`src/rtl/calc_pkg.sv`:
```
// Shared key codes, opcodes and sequencer state encoding for the calculator
// key path.
package calc_pkg;

   localparam logic [3:0] KEY_ADD = 4'hA;
   localparam logic [3:0] KEY_SUB = 4'hB;
   localparam logic [3:0] KEY_MUL = 4'hC;
   localparam logic [3:0] KEY_DIV = 4'hD;
   localparam logic [3:0] KEY_EQ  = 4'hE;
   localparam logic [3:0] KEY_CLR = 4'hF;

   localparam logic [1:0] OP_ADD = 2'b00;
   localparam logic [1:0] OP_SUB = 2'b01;
   localparam logic [1:0] OP_MUL = 2'b10;
   localparam logic [1:0] OP_DIV = 2'b11;

   typedef enum logic [1:0] {
      ENTER_A = 2'd0,
      OP_WAIT = 2'd1,
      ENTER_B = 2'd2,
      ISSUE   = 2'd3
   } seq_state_t;

   function automatic logic is_operator(input logic [3:0] code);
      return (code >= KEY_ADD) && (code <= KEY_DIV);
   endfunction

   function automatic logic [1:0] key_to_opcode(input logic [3:0] code);
      logic [1:0] op;
      case (code)
         KEY_SUB: op = OP_SUB;
         KEY_MUL: op = OP_MUL;
         KEY_DIV: op = OP_DIV;
         default: op = OP_ADD;
      endcase
      return op;
   endfunction

endpackage

```
`src/rtl/key_debounce.sv`:
```
// Turns the scanner's level-valid key stream into one event per physical press;
// press and release must each hold STABLE_CYCLES samples to be recognised.
module key_debounce #(
   parameter int STABLE_CYCLES = 4
) (
   input  logic       clock,
   input  logic       reset,
   input  logic [3:0] key,
   input  logic       keytype,
   input  logic       valid_iteration,
   output logic       event_pulse,
   output logic [3:0] event_key,
   output logic       event_keytype
);

   localparam logic [7:0] STABLE = 8'(STABLE_CYCLES);

   logic [3:0] key_q;
   logic       type_q;
   logic       valid_q;
   logic [3:0] track_key;
   logic       track_type;
   logic [7:0] count;
   logic       armed;

   // NOTE: state registers use non-blocking assignments only, so every flop
   // samples the pre-edge value of every other flop regardless of order.
   always_ff @(posedge clock or posedge reset) begin
      if (reset) begin
         key_q      <= 4'd0;
         type_q     <= 1'b0;
         valid_q    <= 1'b0;
         track_key  <= 4'd0;
         track_type <= 1'b0;
         count      <= 8'd0;
         armed      <= 1'b1;
      end else begin
         key_q   <= key;
         type_q  <= keytype;
         valid_q <= valid_iteration;
         if (armed) begin
            if (count == STABLE) begin
               armed <= 1'b0;
               count <= 8'd0;
            end else if (!valid_q) begin
               count <= 8'd0;
            end else if ((count != 8'd0) && (key_q == track_key) && (type_q == track_type)) begin
               count <= count + 8'd1;
            end else begin
               // First sample of a new (or changed) key starts a fresh run.
               count      <= 8'd1;
               track_key  <= key_q;
               track_type <= type_q;
            end
         end else begin
            if (valid_q) begin
               count <= 8'd0;
            end else if (count + 8'd1 == STABLE) begin
               armed <= 1'b1;
               count <= 8'd0;
            end else begin
               count <= count + 8'd1;
            end
         end
      end
   end

   assign event_pulse   = armed && (count == STABLE);
   assign event_key     = track_key;
   assign event_keytype = track_type;

endmodule

```
`src/rtl/calc_key_sequencer.sv`:
```
// Assembles debounced key events into "A op B" and hands the expression to the
// arithmetic unit. Define CALC_CLEAR_ENTRY_EN to make F in ENTER_B clear only B.
module calc_key_sequencer
   import calc_pkg::*;
#(
   parameter int DIGITS        = 4,
   parameter int STABLE_CYCLES = 4
) (
   input  logic                clock,
   input  logic                reset,
   input  logic [3:0]          key,
   input  logic                keytype,
   input  logic                valid_iteration,
   input  logic                out_ready,
   output logic                out_valid,
   output logic [4*DIGITS-1:0] operand_a,
   output logic [4*DIGITS-1:0] operand_b,
   output logic [1:0]          opcode,
   output logic [4*DIGITS-1:0] display_bcd,
   output logic                entry_overflow
);

   localparam int W  = 4 * DIGITS;
   localparam int CW = $clog2(DIGITS + 1);
   localparam logic [CW-1:0] FULL = CW'(DIGITS);

   logic       ev;
   logic [3:0] ev_key;
   logic       ev_keytype;

   key_debounce #(
      .STABLE_CYCLES(STABLE_CYCLES)
   ) u_debounce (
      .clock          (clock),
      .reset          (reset),
      .key            (key),
      .keytype        (keytype),
      .valid_iteration(valid_iteration),
      .event_pulse    (ev),
      .event_key      (ev_key),
      .event_keytype  (ev_keytype)
   );

   seq_state_t    state, state_n;
   logic [W-1:0]  op_a_n, op_b_n;
   logic [1:0]    opcode_n;
   logic [CW-1:0] cnt_a, cnt_a_n, cnt_b, cnt_b_n;
   logic          out_valid_n;
   logic          ovf_n;
   logic          full_clear;

   logic is_digit, is_oper, is_eq, is_clr;
   logic [W-1:0] digit_w;

   assign is_digit = ev && ev_keytype && (ev_key <= 4'd9);
   assign is_oper  = ev && !ev_keytype && is_operator(ev_key);
   assign is_eq    = ev && !ev_keytype && (ev_key == KEY_EQ);
   assign is_clr   = ev && !ev_keytype && (ev_key == KEY_CLR);
   assign digit_w  = {{(W-4){1'b0}}, ev_key};

   // NOTE: every signal written here gets a default first, so no path through
   // the case leaves one unassigned and no latch is inferred.
   always_comb begin
      state_n     = state;
      op_a_n      = operand_a;
      op_b_n      = operand_b;
      opcode_n    = opcode;
      cnt_a_n     = cnt_a;
      cnt_b_n     = cnt_b;
      out_valid_n = out_valid;
      ovf_n       = 1'b0;
      full_clear  = 1'b0;

      case (state)
         ENTER_A: begin
            if (is_digit) begin
               if (cnt_a < FULL) begin
                  op_a_n  = (operand_a << 4) | digit_w;
                  cnt_a_n = cnt_a + CW'(1);
               end else begin
                  ovf_n = 1'b1;
               end
            end else if (is_oper) begin
               opcode_n = key_to_opcode(ev_key);
               state_n  = OP_WAIT;
            end else if (is_clr) begin
               full_clear = 1'b1;
            end
         end
         OP_WAIT: begin
            if (is_digit) begin
               op_b_n  = digit_w;
               cnt_b_n = CW'(1);
               state_n = ENTER_B;
            end else if (is_oper) begin
               opcode_n = key_to_opcode(ev_key);
            end else if (is_clr) begin
               full_clear = 1'b1;
            end
         end
         ENTER_B: begin
            if (is_digit) begin
               if (cnt_b < FULL) begin
                  op_b_n  = (operand_b << 4) | digit_w;
                  cnt_b_n = cnt_b + CW'(1);
               end else begin
                  ovf_n = 1'b1;
               end
            end else if (is_eq) begin
               out_valid_n = 1'b1;
               state_n     = ISSUE;
            end else if (is_clr) begin
`ifdef CALC_CLEAR_ENTRY_EN
               op_b_n  = '0;
               cnt_b_n = '0;
               state_n = OP_WAIT;
`else
               full_clear = 1'b1;
`endif
            end
         end
         ISSUE: begin
            // Expression stays frozen and key events are dropped until taken.
            if (out_valid && out_ready) begin
               out_valid_n = 1'b0;
               full_clear  = 1'b1;
            end
         end
         default: state_n = ENTER_A;
      endcase

      if (full_clear) begin
         op_a_n   = '0;
         op_b_n   = '0;
         opcode_n = OP_ADD;
         cnt_a_n  = '0;
         cnt_b_n  = '0;
         state_n  = ENTER_A;
      end
   end

   always_ff @(posedge clock or posedge reset) begin
      if (reset) begin
         state          <= ENTER_A;
         operand_a      <= '0;
         operand_b      <= '0;
         opcode         <= OP_ADD;
         cnt_a          <= '0;
         cnt_b          <= '0;
         out_valid      <= 1'b0;
         entry_overflow <= 1'b0;
      end else begin
         state          <= state_n;
         operand_a      <= op_a_n;
         operand_b      <= op_b_n;
         opcode         <= opcode_n;
         cnt_a          <= cnt_a_n;
         cnt_b          <= cnt_b_n;
         out_valid      <= out_valid_n;
         entry_overflow <= ovf_n;
      end
   end

   assign display_bcd = ((state == ENTER_A) || (state == OP_WAIT)) ? operand_a : operand_b;

endmodule

```
`config.mk`:
```
export PLATFORM = asap7
export DESIGN_NAME = calc_key_sequencer
export DESIGN_NICKNAME = d
export VERILOG_FILES = /design/src/rtl/calc_pkg.sv /design/src/rtl/key_debounce.sv /design/src/rtl/calc_key_sequencer.sv
export SDC_FILE = /design/constraint.sdc
export NUM_CORES = 1
export LEC_CHECK = 0
export ABC_CLOCK_PERIOD_IN_PS = 240
export BUFFER_PORTS_ARGS = -buffer_cell BUFx3_ASAP7_75t_R
export CAP_MARGIN = 0
export CORE_UTILIZATION = 50
export CORNER = BC
export CTS_CLUSTER_DIAMETER = 10
export DETAILED_ROUTE_END_ITERATION = 10
export PLACE_DENSITY = 0.73
export SYNTH_ARGS = -nofsm -noshare
export SYNTH_HDL_FRONTEND = slang
export SYNTH_SLANG_ARGS = --single-unit
```
`constraint.sdc`:
```
# times in ps, capacitances in fF
create_clock -name clock -period 240 [get_ports clock]
set_clock_uncertainty 15 [all_clocks]
set_input_delay 48 -clock clock [delete_from_list [all_inputs] [get_ports clock]]
set_output_delay 48 -clock clock [all_outputs]
set_load 5 [all_outputs]
```
==> results of run 1 <==
## path summary, 6_finish.rpt
kind,start,cells past startpoint,to,slack [ps]
max in group asynchronous,reset,4,operand_b[7],148
min in group clock,out_ready,3,out_valid,4
hold / removal,reset,3,u_debounce.event_keytype,3
setup / recovery,state[1],5,display_bcd[9],-0.8
setup reg to reg,state[1],7,operand_a[4],5
hold reg to reg,operand_b[1],1,operand_b[5],22
## power groups by stage
stage	clock network [mW]	logic, mW	registers, mW
floorplan	0	0.889	0.702
global placement	0	1.19	0.747
detailed placement	0	1.20	0.750
CTS	0.311	1.28	0.731
global route	0.325	1.35	0.744
finish	0.308	1.30	0.733
## per-layer routing
metal | up-vias | GRT usage (%) | part of all wire (%)
M1 | 1381 | - | -
M4 | 40 | 2.21 | 8.3
M3 | 248 | 18.8 | 53
M7 | - | 0 | 0
M6 | 0 | 0 | 0
M2 | 2023 | 18.7 | 35
M5 | 0 | 2.96 | 3.1
## kinds of logic (layout without fill, tap and decap cells)
kind of cell,Yosys count,count (layout),share of synthesized area (%)
xor gates and xnor gates,8,8,2.58
DFF,64,64,48.8
other,1,64,0.0879
AOI/OAI and AO/OA,92,92,22.2
buffers and inverters,73,178,8.76
and+or+nand+nor,91,92,17.6
## stage by stage
step	cell area, sq um	std cells	utilization, %
CTS	64.2	566	66.5
global route	65.0	570	67.3
global placement	60.2	530	62.3
finish	65.0	570	67.3
detailed placement	60.2	530	62.3
floorplan	52.5	392	-
## flip-flops by register name, indices dropped and copies added, names as in the netlist, 3 cells and up
register              cells
u_debounce.count          8
u_debounce.key_q          4
cnt_a                     3
operand_a                16
cnt_b                     3
operand_b                16
u_debounce.event_key      4
## cell type report
| type | count | area (sq um) |
|---|---|---|
| Tap cell | 72 | 2.10 |
| Inverter | 55 | 2.43 |
| Clock inverter | 4 | 0.394 |
| Timing Repair Buffer | 107 | 10.3 |
| Clock buffer | 12 | 1.36 |
| Fill cell | 496 | 31.6 |
| Tie cell | 64 | 2.80 |
| Sequential cell | 64 | 24.3 |
| Multi-Input combinational cell | 192 | 21.3 |
## repair_timing
item / 4_1_cts / 5_1_grt
gates resized for setup: 15 / 11
setup buffers: 5 / 3
setup endpoints to repair: 16 / 43
endpoints found under the hold margin: 19 / 0
pin swaps: 1 / 2
hold buffers: 13 / 0
gates cloned: 2 / 1
## placed cells by master, fill, tap and decap left out, types with 2 or more instances in the layout
| master | instances |
|---|---|
| AND2x2 | 9 |
| AND3x1 | 7 |
| AND4x1 | 4 |
| AND5x1 | 5 |
| AO21x1 | 13 |
| AOI21x1 | 10 |
| BUFx12 | 3 |
| BUFx12f | 2 |
| BUFx2 | 22 |
| BUFx3 | 76 |
| BUFx4f | 5 |
| BUFx6f | 11 |
| DFFASRHQNx1 | 64 |
| INVx1 | 53 |
| INVx2 | 2 |
| INVx5 | 3 |
| NAND2x1 | 28 |
| NAND2x2 | 4 |
| NOR2x1 | 7 |
| OA211x2 | 12 |
| OA21x2 | 24 |
| OAI21x1 | 2 |
| OAI22x1 | 27 |
| OR2x2 | 4 |
| OR3x1 | 7 |
| OR3x2 | 3 |
| OR4x1 | 5 |
| OR5x1 | 2 |
| TIEHIx1 | 64 |
| XNOR2x2 | 5 |
| XOR2x2 | 3 |
## tightest hold or removal path: cells and delay by family
family / cells / cell delay, ps
buf+inv: 3 / 43
==> metrics.cfg, run 1 <==
[status]
status = complete, but fails checks
violations = negative setup slack

[timing]
slew_headroom_pct = 80.7
drv_slew = 0
fin_crit_sh_pct = 100
rsz0062_at_grt = yes
fin_crit_ps = 241
setup_tns_ps = -1.46
finalHoldViolations = 0
timing.hold.ws_ps = 3.16
setup_viol = 2
timing.final.ws_setup_ps = -0.820
worst_pin_slew_ps = 61.8
clock.fmax_ghz = 4.15

[routing]
wl_per_cell_um = 1.78
drc_errors = 0
antenna_left = 0
drtPass1Iterations = 3
wirelength_mm = 1.02
drt_iter0_markers = 55
route.m3.wl_um = 539
via_count = 3692
avgViaCountPerCell = 6.48
wl_m4_um = 84
wl_m2_um = 359

[die]
dieWidth_um = 12.0
rows = 36
die_area_sq_um = 143
die_y_um = 12.0
initial_core_util_pct = 51.5
core_area_sq_um = 96.6
io_pins = 61

[clock_network]
cts_root_buf = BUFx2
cts_buffers = 9
worstSkewPairLatency_ps = 47
path_clk_slew_ps = 27
htree_levels = 3
cts_tree = done
cts_sinks = 64
cts_buffer_depth = 2

[pwr]
p_per_area_mw_per_mm2 = 36100
power_frac_seq_pct = 31.2
p_comb_share_pct = 55.6
peakVddDrop_v = 0.0162
p_sw_mw = 1.03
clkPwrFrac_pct = 13.1
p_int_mw = 1.32
swShare_pct = 43.9
leakage_nw = 35.4
power_mw = 2.35

[setup_path]
slowest_stage = DFFASRHQNx1
critPathArrivalTime_ps = 178
cp_slowest_stage_delay_ps = 46
required_ps = 177
cpMostUsedCell = BUFx6f
start_kind = register
worstSetupPathType = reg2out
crit_path_end_kind = output pin
crit_buf_inv = 3
crit_family = buffers and inverters
path_cells = BUFx6f -> BUFx12f -> NAND2x1 -> OA21x2 -> BUFx6f
critPathMaxFanout = 7

[place]
routabilityCongestion = 0.547
portBuffers = 60
hpwl_um = 759
place_ws_ps = 7.10

[synthesis]
avgSynthCellArea_sq_um = 0.151
synth_flop_cell = DFFASRHQNx1
synth-seq-cells = 64
synth_async_sr_flop_share_pct = 100
netlist.area_leader.share_pct = 48.8
synth_area_sq_um = 49.7
yosys-top-cells-count = 64 x DFFASRHQNx1, 55 x INVx1, 30 x NAND2x1, 27 x OAI22x1, 24 x OA21x2
yosysTopAreaCell = DFFASRHQNx1
yosys_warnings = 1
ys_types = 37
ys_seq_area_share_pct = 48.8
synth.area.top_cells = DFFASRHQNx1 49%, OAI22x1 7.9%, NAND2x1 5.3%
synth.most_common_cell = DFFASRHQNx1
netlist_instances = 329

[finish]
nNetsFinal = 502
antenna_cells = 0
syn2layout_area_growth_pct = 30.6
drive_gt1_share_pct = 40.0

[flow_run]
drv_cap = 0

[worst_hold_path]
hold_path_class = in2async

[global_routing]
grt_max_degree = 35
grt_util_all_layers_pct = 8.77
grt_pass1_wl_mm = 1.66
grt_overflow_total = 0
grt_pass1_vias = 3403

No activity file was read; power rests on OpenSTA's default activity.
==> run 2, diff against run 1 <==
CTS_CLUSTER_SIZE = 24   (was unset)
SYNTH_HIERARCHICAL = 1   (was unset)
SYNTH_MINIMUM_KEEP_SIZE = 0   (was unset)
==> run 2 against run 1 <==
  * The flow now finishes without violations
  * Synthesized cell count grew 4.6%
  * Final cell count grew 2.1%
  * Clock power grew 8.8%
  * Maximum frequency grew 2.8%
  * Area after synthesis grew 2.9%
  * Critical endpoint is now operand_b[9]
  * Combinational power shrank 74%
  * Register-to-register slack is essentially flat
==> metrics.cfg, run 2 <==
[clock_network]
cts_tree = done
cts_buffer_depth = 2
htree_levels = 3
cts_buffers = 9
cts_sinks = 64
cts_root_buf = BUFx2
path_clk_slew_ps = 24
worstSkewPairLatency_ps = 46

[finish]
nNetsFinal = 512
n_fill_cell = 521
top_regs = operand_a x16, operand_b x16, u_debounce/count x8
layout_commonest_cell = BUFx3
post-route-util_pct = 65.4
mostFrequentLayoutCells = 85 x BUFx3, 64 x DFFASRHQNx1, 64 x TIEHIx1
drive_gt1_share_pct = 42.5
syn2layout_area_growth_pct = 28.2
layout.cells.non_filler = 582
antenna_cells = 0

[routing]
drtPass1Iterations = 3
avgViaCountPerCell = 6.34
antenna_left = 0
wl_m4_um = 86
drc_errors = 0
wirelength_mm = 1.00
wl_m2_um = 367
route.m3.wl_um = 516
drt_iter0_markers = 57
via_count = 3687
wl_per_cell_um = 1.72

[flow_run]
drv_cap = 0

[die]
core_area_sq_um = 100
initial_core_util_pct = 51.0
die_area_sq_um = 147
die_y_um = 12.1
io_pins = 61
rows = 37
dieWidth_um = 12.1

[timing]
setup_tns_ps = 0
drv_slew = 0
timing.final.ws_setup_ps = 5.78
worst_pin_slew_ps = 112
fin_crit_sh_pct = 97.6
setup_viol = 0
rsz0062_at_grt = yes
clock.fmax_ghz = 4.27
finalHoldViolations = 0
fin_crit_ps = 234
slew_headroom_pct = 65.1

[synthesis]
synth.area.top_cells = DFFASRHQNx1 47%, NAND2x1 6.5%, OA211x2 6.2%
ys_seq_area_share_pct = 47.4
synth.most_common_cell = DFFASRHQNx1
synth_flop_cell = DFFASRHQNx1
synth-seq-cells = 64
synth_async_sr_flop_share_pct = 100
yosysTopAreaCell = DFFASRHQNx1
netlist.area_leader.share_pct = 47.4
avgSynthCellArea_sq_um = 0.149
yosys_warnings = 33
netlist_instances = 344
synth_area_sq_um = 51.2
yosys-top-cells-count = 64 x DFFASRHQNx1, 60 x INVx1, 38 x NAND2x1, 28 x OA21x2, 27 x OA211x2
ys_types = 36

[setup_path]
cp_slowest_stage_delay_ps = 45
crit_path_end_kind = register
start_kind = register
critPathMaxFanout = 12
critPathArrivalTime_ps = 261
slowest_stage = DFFASRHQNx1
worstSetupPathType = reg2reg
path_cells = AND4x2 -> AND4x1 -> AND2x4 -> BUFx3 -> NAND2x2 -> AO21x1 -> AO32x1
required_ps = 267

[pwr]
p_int_uw = 642
p_comb_share_pct = 33.5
power_mw = 1.01
peakVddDrop_v = 0.00500
p_per_area_mw_per_mm2 = 15400
leakage_nw = 39.0
clkPwrFrac_pct = 33.2
power_frac_seq_pct = 33.3
swShare_pct = 36.3
p_sw_uw = 366

[global_routing]
grt_pass1_vias = 3321
grt_max_degree = 45
grt_util_all_layers_pct = 8.43
grt_overflow_total = 0
grt_pass1_wl_mm = 1.59

[place]
place_ws_ps = 8.00
routabilityCongestion = 0.530
hpwl_um = 757
portBuffers = 60
dp_cells = 549

[status]
status = completed

[worst_hold_path]
hold_path_class = in2reg

run 2: cell types whose count changed after synthesis, moves of 5 or more:
| cell | delta |
|---|---|
| NAND2x1 | +8 |
| AND2x2 | +5 |
| BUFx3 | +5 |
| AO21x1 | -7 |
| AOI211x1 | +5 |
| OA211x2 | +15 |
| OAI22x1 | -27 |
| AO32x1 | +13 |
| INVx1 | +5 |
| AO211x2 | +5 |
run 2: logic make-up after synthesis:
family	count (synthesis)	share of synthesized area (%)
other	2	0.171
AO/OA/AOI/OAI	96	22.8
flip-flops	64	47.4
XOR/XNOR	11	3.56
AND/OR/NAND/NOR	91	16.9
buffers and inverters	80	9.17
run 2: layer usage:
metal	up-vias	part of all wire, %	global-route usage, %
M2	2039	37	18.9
M5	0	3.2	3.41
M6	0	0	0
M3	204	51	16.8
M4	35	8.6	2.32
M1	1409	-	-
M7	-	0	0
run 2: timing repair:
item | in CTS | in global routing
hold endpoints to repair | 11 | 0
cloned | 0 | 2
hold buffers | 13 | 0
resized for setup | 2 | 5
setup buffers | 1 | 1
pin swaps | 0 | 1
endpoints found under the setup margin | 16 | 36
run 2: path summary, 6_finish.rpt:
path | slack, ps | cells after the start | to | from
max in group asynchronous | 143 | 4 | u_debounce/event_key[3] | reset
max reg2reg | 6 | 7 | operand_b[9] | u_debounce/count[1]
max | 6 | 7 | operand_b[9] | u_debounce/count[1]
min in group asynchronous | 12 | 3 | u_debounce/valid_q | reset
min | 6 | 3 | u_debounce/valid_q | valid_iteration
min reg2reg | 30 | 1 | u_debounce/event_key[1] | u_debounce/event_key[1]
run 2: area by class of cell:
cell class / instances / area (sq um) / area share, %
inverters: 62 / 2.74 / 4.18
flip-flops and latches: 64 / 24.3 / 37.0
well taps: 74 / 2.16 / 3.29
repair buffers: 104 / 9.27 / 14.1
tie cells: 64 / 2.80 / 4.26
multi-input cells: 198 / 22.5 / 34.2
clock buffers: 16 / 1.95 / 2.98
run 2: power groups by stage:
stage	Combinational (mW)	Clock, mW	Sequential (mW)
6_report	0.338	0.335	0.336
5_1_grt	0.354	0.352	0.338
4_1_cts	0.336	0.338	0.336
3_5_place_dp	0.330	0	0.345
3_3_place_gp	0.325	0	0.344
2_1_floorplan	0.278	0	0.349
run 2: stage by stage:
| step | cell area [sq um] | hold WS [ps] |
|---|---|---|
| finish | 65.6 | 6.32 |
| global route | 65.6 | 0.866 |
| CTS | 65.1 | 4.18 |
| detailed placement | 62.1 | 30.0 |
| global placement | 62.1 | 29.7 |
| floorplan | 54.2 | 23.0 |
run 2: critical path, delay by kind of cell (launching register included):
| family | cells | cell delay, ps |
|---|---|---|
| and+or+nand+nor | 4 | 83 |
| AOI/OAI and AO/OA | 2 | 65 |
| DFF | 1 | 45 |
| buffers and inverters | 1 | 17 |
==> run 3, diff against run 2 <==
MAX_ROUTING_LAYER = M5   (was unset)
==> run 3 against run 2 <==
  * Sequential power is essentially flat
  * Combinational power about the same
  * Sequential share of layout area rose by 0.29 points
  * Largest power group unchanged
  * Critical endpoint is now display_bcd[6]
  * Cell area shrank 0.78%
  * Wire length shrank 1.2%
  * Critical path depth down 2
  * Maximum frequency decreased by 0.74%
  * Hold slack improved by 0.91 ps
  * Setup slack worse by 1.7 ps
  * Non-clock buffer count is 2 higher
==> metrics.cfg, run 3 (synthesis results as in run 2) <==
[place]
hpwl_um = 759
dp_cells = 549
portBuffers = 60
place_ws_ps = 8.62
routabilityCongestion = 0.568

[pwr]
clkPwrFrac_pct = 26.6
power_frac_seq_pct = 36.6
peakVddDrop_v = 0.00417
p_per_area_mw_per_mm2 = 14100
p_sw_uw = 357
p_int_uw = 560
swShare_pct = 38.9
p_comb_share_pct = 36.7
leakage_nw = 38.6

[status]
status = completed

[routing]
antenna_left = 0
drc_errors = 0
via_count = 3643
drt_iter0_markers = 53
drtPass1Iterations = 4
avgViaCountPerCell = 6.26
wl_per_cell_um = 1.70
wirelength_um = 991

[setup_path]
worst_r2r_startpoint = u_debounce/count[1]
crit_family = buffers and inverters
reg2reg_depth = 6
crit_path_end_kind = output pin
r2r_slack_ps = 6
slowest_stage = DFFASRHQNx1
critPathArrivalTime_ps = 173
cp_slowest_stage_delay_ps = 48
crit_buf_inv = 3
cp.depth = 5
path_cells = BUFx6f -> BUFx3 -> NAND2x1 -> OA21x2 -> BUFx3
worstSetupPathType = reg2out
cpMostUsedCell = BUFx3
start_kind = register
critPathMaxFanout = 6
r2r_end = operand_a[15]
required_ps = 177
crit_start = state[1]

[clock_network]
cts_root_buf = BUFx2
cts_buffer_depth = 2
cts_tree = done
path_clk_slew_ps = 22
htree_levels = 3
cts_sinks = 64
cts_buffers = 9
worstSkewPairLatency_ps = 45

[timing]
fin_crit_ps = 236
drv_slew = 0
setup_viol = 0
slew_headroom_pct = 65.0
rsz0062_at_grt = yes
fin_crit_sh_pct = 98.3
finalHoldViolations = 0
timing.final.ws_setup_ps = 4.04
worst_pin_slew_ps = 112
setup_tns_ps = 0
clock.fmax_ghz = 4.24

[die]
io_pins = 61
initial_core_util_pct = 51.0
dieWidth_um = 12.1
rows = 37
die_area_sq_um = 147
die_y_um = 12.1
core_area_sq_um = 100

[finish]
layout.cells.non_filler = 582
syn2layout_area_growth_pct = 27.2
layout.area.seq_sq_um = 24.3
n_fill_cell = 551
mostFrequentLayoutCells = 84 x BUFx3, 64 x DFFASRHQNx1, 64 x TIEHIx1
layout_commonest_cell = BUFx3
multi_input_area_sq_um = 22.4
drive_gt1_share_pct = 42.3
top_regs = operand_a x16, operand_b x16, u_debounce/count x8
antenna_cells = 0
nNetsFinal = 514

[worst_hold_path]
min-delay-start = out_ready
holdPathEnd = out_valid
hold_path_class = in2reg
hold_depth = 3

[global_routing]
grt_pass1_vias = 3316
grt_util_all_layers_pct = 10.9
grt_overflow_total = 0
grt_max_degree = 45
grt_pass1_wl_mm = 1.59

[flow_run]
drv_cap = 0

-- run 3: what timing repair did --
| action | 4_1_cts | 5_1_grt |
|---|---|---|
| gates resized for setup | 1 | 11 |
| pin swaps | 0 | 1 |
| hold buffers | 12 | 1 |
| gates cloned | 0 | 3 |
| setup buffers | 1 | 2 |
| endpoints found under the hold margin | 6 | 3 |
| setup endpoints to repair | 16 | 28 |
-- run 3: final cells by class --
cell class / instances / area share [%]
Multi-Input combinational cell: 198 / 34.4
Sequential cell: 64 / 37.3
Tap cell: 74 / 3.31
Tie cell: 64 / 4.30
Clock buffer: 14 / 1.97
Timing Repair Buffer: 106 / 14.6
Inverter: 62 / 4.21
-- run 3: per-stage QoR --
stage	utilization [%]	power (mW)	instance area, sq um	hold WS, ps
detailed placement	61.9	0.675	62.1	30.2
global route	64.9	0.949	65.1	3.65
floorplan	-	0.627	54.2	23.0
finish	64.9	0.917	65.1	7.24
CTS	64.1	0.918	64.3	0.153
global placement	61.9	0.670	62.1	29.7
-- run 3: power by group through the flow --
stage	Sequential (mW)	Clock [mW]	Combinational, mW
6_report	0.336	0.244	0.337
5_1_grt	0.339	0.259	0.351
4_1_cts	0.337	0.247	0.335
3_5_place_dp	0.345	0	0.329
3_3_place_gp	0.344	0	0.325
2_1_floorplan	0.349	0	0.278
-- run 3: worst max-delay path by stage --
stage	end	slack [ps]
after CTS	display_bcd[4]	-0.02
after floorplan	operand_a[10]	-0.5
final	display_bcd[6]	4
after global placement	operand_b[13]	11
after detailed placement	operand_b[10]	9
after global routing	display_bcd[6]	-3
-- run 3: worst min-delay path: cells and delay by family --
family / cells / cell delay (ps)
buffers and inverters: 1 / 10
AO/OA/AOI/OAI: 2 / 22
-- run 3: metal layers --
layer	wire [um]	global-route usage, %	part of all wire (%)	vias up
M1	-	-	-	1411
M2	367	18.6	37	2004
M3	509	16.8	51	193
M4	81	2.73	8.2	35
M5	33	2.79	3.3	0
M6	0	-	0	0
M7	0	-	0	-
